==> src/rtl/div236_seq_if.sv <==
// div236_seq_if: request/result bundle between a requester and div236_seq.
//   start   : request pulse, sampled by the divider only while idle
//   operand : W-bit value to classify, captured on the accepting edge
//   busy    : high while bits are being streamed
//   done    : one-cycle pulse when divs is updated
//   divs    : {by2, by3, by6}, held until the next done
interface div236_seq_if #(parameter int W = 16);
    logic         start;
    logic [W-1:0] operand;
    logic         busy;
    logic         done;
    logic [2:0]   divs;
    modport master (output start, operand, input busy, done, divs);
    modport slave  (input start, operand, output busy, done, divs);
endinterface

==> src/rtl/div236_seq.sv <==
// div236_seq: bit-serial divisibility-by-2/3/6 classifier for a W-bit operand.
//   clk, rst : rising-edge clock, synchronous active-high reset
//   bus      : div236_seq_if slave (start/operand in, busy/done/divs out)
module div236_seq #(
    parameter int W = 16
) (
    input  logic          clk,
    input  logic          rst,
    div236_seq_if.slave   bus
);
    localparam int CW = (W > 1) ? $clog2(W) : 1;

    typedef enum logic [1:0] {IDLE, RUN, DONE} state_t;

    state_t        state;
    logic [W-1:0]  sr;
    logic          lsb;
    logic [1:0]    rem;
    logic [1:0]    rem_next;
    logic [CW-1:0] cnt;
    logic          bit_in;

    // Running mod-3 remainder of the MSB-first prefix: rem' = (2*rem + bit) mod 3.
    always_comb begin
        bit_in   = sr[W-1];
        rem_next = (rem == 2'd0) ? {1'b0, bit_in} :
                   (rem == 2'd1) ? (bit_in ? 2'd0 : 2'd2) :
                                   (bit_in ? 2'd2 : 2'd1);
    end

    always_ff @(posedge clk) begin
        if (rst) begin
            state    <= IDLE;
            bus.busy <= 1'b0;
            bus.done <= 1'b0;
            bus.divs <= 3'b000;
            rem      <= 2'd0;
            cnt      <= '0;
            sr       <= '0;
            lsb      <= 1'b0;
        end else begin
            case (state)
                IDLE: begin
                    bus.done <= 1'b0;
                    if (bus.start) begin
                        sr       <= bus.operand;
                        lsb      <= bus.operand[0];
                        rem      <= 2'd0;
                        cnt      <= CW'(W - 1);
                        bus.busy <= 1'b1;
                        state    <= RUN;
                    end
                end
                RUN: begin
                    rem <= rem_next;
                    sr  <= {sr[W-2:0], 1'b0};
                    if (cnt == '0) begin
                        // Final bit: publish using the remainder that includes it.
                        bus.busy <= 1'b0;
                        bus.done <= 1'b1;
                        bus.divs <= {~lsb, rem_next == 2'd0, ~lsb & (rem_next == 2'd0)};
                        state    <= DONE;
                    end else begin
                        cnt <= cnt - 1'b1;
                    end
                end
                default: begin
                    bus.done <= 1'b0;
                    state    <= IDLE;
                end
            endcase
        end
    end
endmodule

==> src/flat_wrapper.sv <==
// flat-port wrapper written by rule: the top's interface ports become plain ports
module div236_seq_flat 
#(
    parameter int W = 16
)
  (clk, rst, bus_start, bus_operand, bus_busy, bus_done, bus_divs);
  div236_seq_if #(.W(W)) bus_i ();
  input  logic clk;
  input  logic rst;
  input wire logic [$bits(bus_i.start)-1:0] bus_start;
  input wire logic [$bits(bus_i.operand)-1:0] bus_operand;
  output wire logic [$bits(bus_i.busy)-1:0] bus_busy;
  output wire logic [$bits(bus_i.done)-1:0] bus_done;
  output wire logic [$bits(bus_i.divs)-1:0] bus_divs;
  assign bus_i.start = bus_start;
  assign bus_i.operand = bus_operand;
  assign bus_busy = bus_i.busy;
  assign bus_done = bus_i.done;
  assign bus_divs = bus_i.divs;
  div236_seq #(.W(W)) u_core (.clk(clk), .rst(rst), .bus(bus_i));
endmodule
==> config.mk <==
export PLATFORM = asap7
export DESIGN_NAME = div236_seq_flat
export DESIGN_NICKNAME = d
export VERILOG_FILES = /design/src/rtl/div236_seq_if.sv /design/src/rtl/div236_seq.sv /design/src/flat_wrapper.sv
export SDC_FILE = /design/constraint.sdc
export NUM_CORES = 1
export LEC_CHECK = 0
export ABC_CLOCK_PERIOD_IN_PS = 280
export BUFFER_PORTS_ARGS = -buffer_cell BUFx3_ASAP7_75t_R
export CORE_AREA = 2.5 2.5 8.8 9
export CORNER = TC
export DETAILED_ROUTE_END_ITERATION = 12
export DIE_AREA = 0 0 11.3 11.5
export PLACE_DENSITY = 0.78
export SLEW_MARGIN = 20
export SYNTH_ARGS = -nofsm -noshare
export SYNTH_HDL_FRONTEND = slang
export SYNTH_SLANG_ARGS = --single-unit
export TNS_END_PERCENT = 10
==> constraint.sdc <==
# times in ps, capacitances in fF
create_clock -name clk -period 280 [get_ports clk]
set_input_delay 42 -clock clk [delete_from_list [all_inputs] [get_ports clk]]
set_output_delay 42 -clock clk [all_outputs]
set_load 1 [all_outputs]
==> impl_metrics.json <==
{
  "rrSetupSlack_ps": 40,
  "achievable-frequency_ghz": 4.17,
  "via_per_inst": 6.30,
  "route.vias.total": 1342,
  "post-route-worst-setup-slack_ps": 40.0,
  "critPathMaxFanout": 28,
  "synth_fp_nets": 163,
  "final_max_slew_viol_count": 0,
  "number_of_failing_hold_endpoints_at_the_final_stage": 0,
  "synthesis.area_um2": 21.2,
  "insertedDiodeCount": 0,
  "wl_m4_um": 40,
  "ys_types": 26,
  "drc": 0,
  "required_ps": 314,
  "setup_repair_after_global_routing_missed_its_margin": "false",
  "die_w_um": 11.3,
  "fp.dieArea_um2": 130,
  "fin_crit_ps": 240,
  "min_to": "u_core.sr[12]$_SDFFE_PP0P_",
  "vdd.ir_drop.worst_uv": 3710,
  "clock_sinks": 30,
  "number_of_rows_in_the_core_area": 23,
  "root_buffer": "BUFx2",
  "worstSetupEndpointType": "flop",
  "clock_tree_buf_depth": 2,
  "worst_pin_slew_ps": 129,
  "average_detailed_routed_wire_length_per_instance_um": 1.80,
  "grt_start_max_net_pins": 29,
  "maxCapViolCount": 0,
  "timing.critical_path.slowest_cell_delay_ps": 91,
  "critical_path.cell_chain": "NAND2x2 > OA211x2 > AOI211x1",
  "fin_util_pct": 63.5,
  "dr.pass1.iters": 3,
  "global_route_wire_length_before_repair_um": 617,
  "grt_pass1_vias": 1354,
  "p_leak_nw": 18.2,
  "ctsResizeCount": 0,
  "portBuffers": 23,
  "pwr_density_cell_nw_per_um2": 12100,
  "synth.yosys.seq_area_share_pct": 41.2,
  "run_status": "finished clean",
  "cts_hold_buffers": 0,
  "clkSlewWorstSetupHoldPaths_ps": 28,
  "drive_gt1_share_pct": 38.3,
  "hp-start": "bus_operand[12]",
  "hp-class": "primary input to flop",
  "worst_r2r_path_depth": 3,
  "depth_of_the_worst_hold_timing_path": 3,
  "min_period_over_period_pct": 85.7,
  "critPathKind": "flop to flop",
  "place_hpwl_um": 291,
  "synthesis.area_per_instance_um2": 0.147,
  "tritoncts.num_buffers": 5,
  "grt-ovfl-total": 0,
  "finish.net_count": 187,
  "ant_nets": 0,
  "coreArea_um2": 38.6,
  "slowest_cell_on_the_critical_path": "DFFHQNx1",
  "htree_num_levels": 2,
  "drt-m2-wl_um": 136,
  "initial_core_util_pct": 55.0,
  "die_height_um": 11.5,
  "layout.cell_area.non_filler_um2": 24.5,
  "max-slew-margin-rel_pct": 59.8,
  "gp_congestion": 0.462,
  "postSynthCellCount": 144,
  "clk-insertion-delay-late_ps": 50,
  "worst_ep_arrival_time_ps": 274,
  "areaGrowthSynthToFinish_pct": 15.5,
  "critical_path.reg2reg.startpoint": "u_core.state[1]$_SDFFE_PP0P_",
  "pin_count": 24,
  "drt_first_iter_violations": 28,
  "worst_case_clock_skew_ps": 4.47,
  "setup_total_negative_slack_ps": 0,
  "crit-reg2reg-capture": "u_core.sr[2]$_SDFFE_PP0P_",
  "cts_post_setup_buffers_inserted": 0,
  "dp_slack_ps": 40.0,
  "tritoncts": "built",
  "grt.total_usage_pct": 3.70,
  "detail_route.wirelength_um": 383,
  "critical_path.startpoint_type": "flop",
  "synth-seq-cells": 30,
  "setup_violations": 0,
  "total_placed_instance_area_um2": 24.0,
  "m3_wire_length_um": 184,
  "yosys_warnings": 1
}
[synthesized netlist by cell type]
cell,count,area share [%]
DFFHQNx1,30,41
NAND2x1,18,7.4
OA21x2,18,8.7
AOI221x1,14,13
INVx1,11,2.3
NOR2x1,8,3.3
AND3x1,6,2.5
OA211x2,5,2.7
BUFx2,4,1.4
AND2x2,3,1.2
AO21x1,3,1.2
AO32x1,3,1.6
AOI211x1,3,2.5
BUFx3,3,1.2
OAI21x1,3,1.6
AND4x1,2,0.96
AND4x2,1,0.55
BUFx5,1,0.55
BUFx6f,1,0.69
INVx4,1,0.41
NAND2x2,1,0.69
NAND3x1,1,0.76
OA31x2,1,1.0
OR3x1,1,0.41
XNOR2x2,1,0.76
XOR2x2,1,0.76
[where the power goes]
group	total (mW)	internal [mW]	switching, mW
Clock	0.0645	0.0247	0.0397
Combinational	0.0754	0.0374	0.0380
Sequential	0.156	0.145	0.0111
Total	0.296	0.207	0.0888
[metal layers]
| layer | track usage, % | vias to the layer above | share of wire, % |
|---|---|---|---|
| M1 | - | 563 | - |
| M2 | 6.83 | 706 | 36 |
| M3 | 6.91 | 53 | 48 |
| M4 | 2.73 | 20 | 10 |
| M5 | 1.77 | 0 | 6.0 |
| M6 | 0 | 0 | 0 |
| M7 | 0 | - | 0 |
[cells in the final DEF (no fill, tap or decap)]
cell | Yosys | final
DFFHQNx1 | 30 | 30
BUFx3 | 3 | 26
OA21x2 | 18 | 18
NAND2x1 | 18 | 18
AOI221x1 | 14 | 14
INVx1 | 11 | 11
NOR2x1 | 8 | 8
AND3x1 | 6 | 6
OA211x2 | 5 | 5
BUFx2 | 4 | 5
OAI21x1 | 3 | 3
AOI211x1 | 3 | 3
AND2x2 | 3 | 3
AO21x1 | 3 | 3
AO32x1 | 3 | 3
AND4x1 | 2 | 2
INVx4 | 1 | 1
NAND2x2 | 1 | 1
AND4x2 | 1 | 1
NAND3x1 | 1 | 1
OA31x2 | 1 | 1
XNOR2x2 | 1 | 1
OR3x1 | 1 | 1
XOR2x2 | 1 | 1
BUFx4f | 0 | 1
[how the worst max path moves through the flow]
stage	start	endpoint	slack, ps
6_report	u_core.state[1]$_SDFFE_PP0P_	u_core.sr[2]$_SDFFE_PP0P_	40
5_1_grt	u_core.state[1]$_SDFFE_PP0P_	u_core.sr[7]$_SDFFE_PP0P_	31
4_1_cts	u_core.cnt[1]$_SDFFE_PP0P_	u_core.bus.divs[0]$_SDFFE_PP0P_	42
3_5_place_dp	u_core.cnt[1]$_SDFFE_PP0P_	u_core.bus.divs[0]$_SDFFE_PP0P_	40
3_3_place_gp	u_core.cnt[1]$_SDFFE_PP0P_	u_core.bus.divs[0]$_SDFFE_PP0P_	44
2_1_floorplan	u_core.cnt[0]$_SDFFE_PP0P_	u_core.bus.divs[0]$_SDFFE_PP0P_	56
[critical path, delay by kind of cell, from the launching register on]
kind	cells	cell delay, ps
AND/OR/NAND/NOR	1	56
AO/OA/AOI/OAI	2	70
flip-flops	1	91
[layout make-up]
cell class	instances	area, µm²
clock buffer	6	0.481
sequential	30	8.75
inverter	12	0.569
timing repair buffer	26	2.27
fill	208	14.1
tap	46	1.34
multi-input combinational	93	11.1
[cells by family after synthesis]
group	count (synthesis)	share of synthesized area (%)
AOI/OAI and AO/OA	50	32.9
buffers and inverters	21	6.53
DFF	30	41.2
and+or+nand+nor	41	17.8
xor gates and xnor gates	2	1.51
[stage by stage]
stage / instances / total power [mW] / hold slack [ps]
after CTS: 213 / 0.297 / 16.4
after detailed placement: 207 / 0.236 / 60.1
final: 213 / 0.296 / 17.5
after floorplan: 144 / 0.222 / 56.2
after global placement: 207 / 0.235 / 60.4
after global routing: 213 / 0.305 / 14.2
[state kept, by name, indices dropped and copies added (netlist names)]
signal           count
u_core.bus.busy      1
u_core.bus.divs      3
u_core.bus.done      1
u_core.cnt           4
u_core.lsb           1
u_core.rem           2
u_core.sr           16
u_core.state         2
No activity file was read; power rests on OpenSTA's default activity.
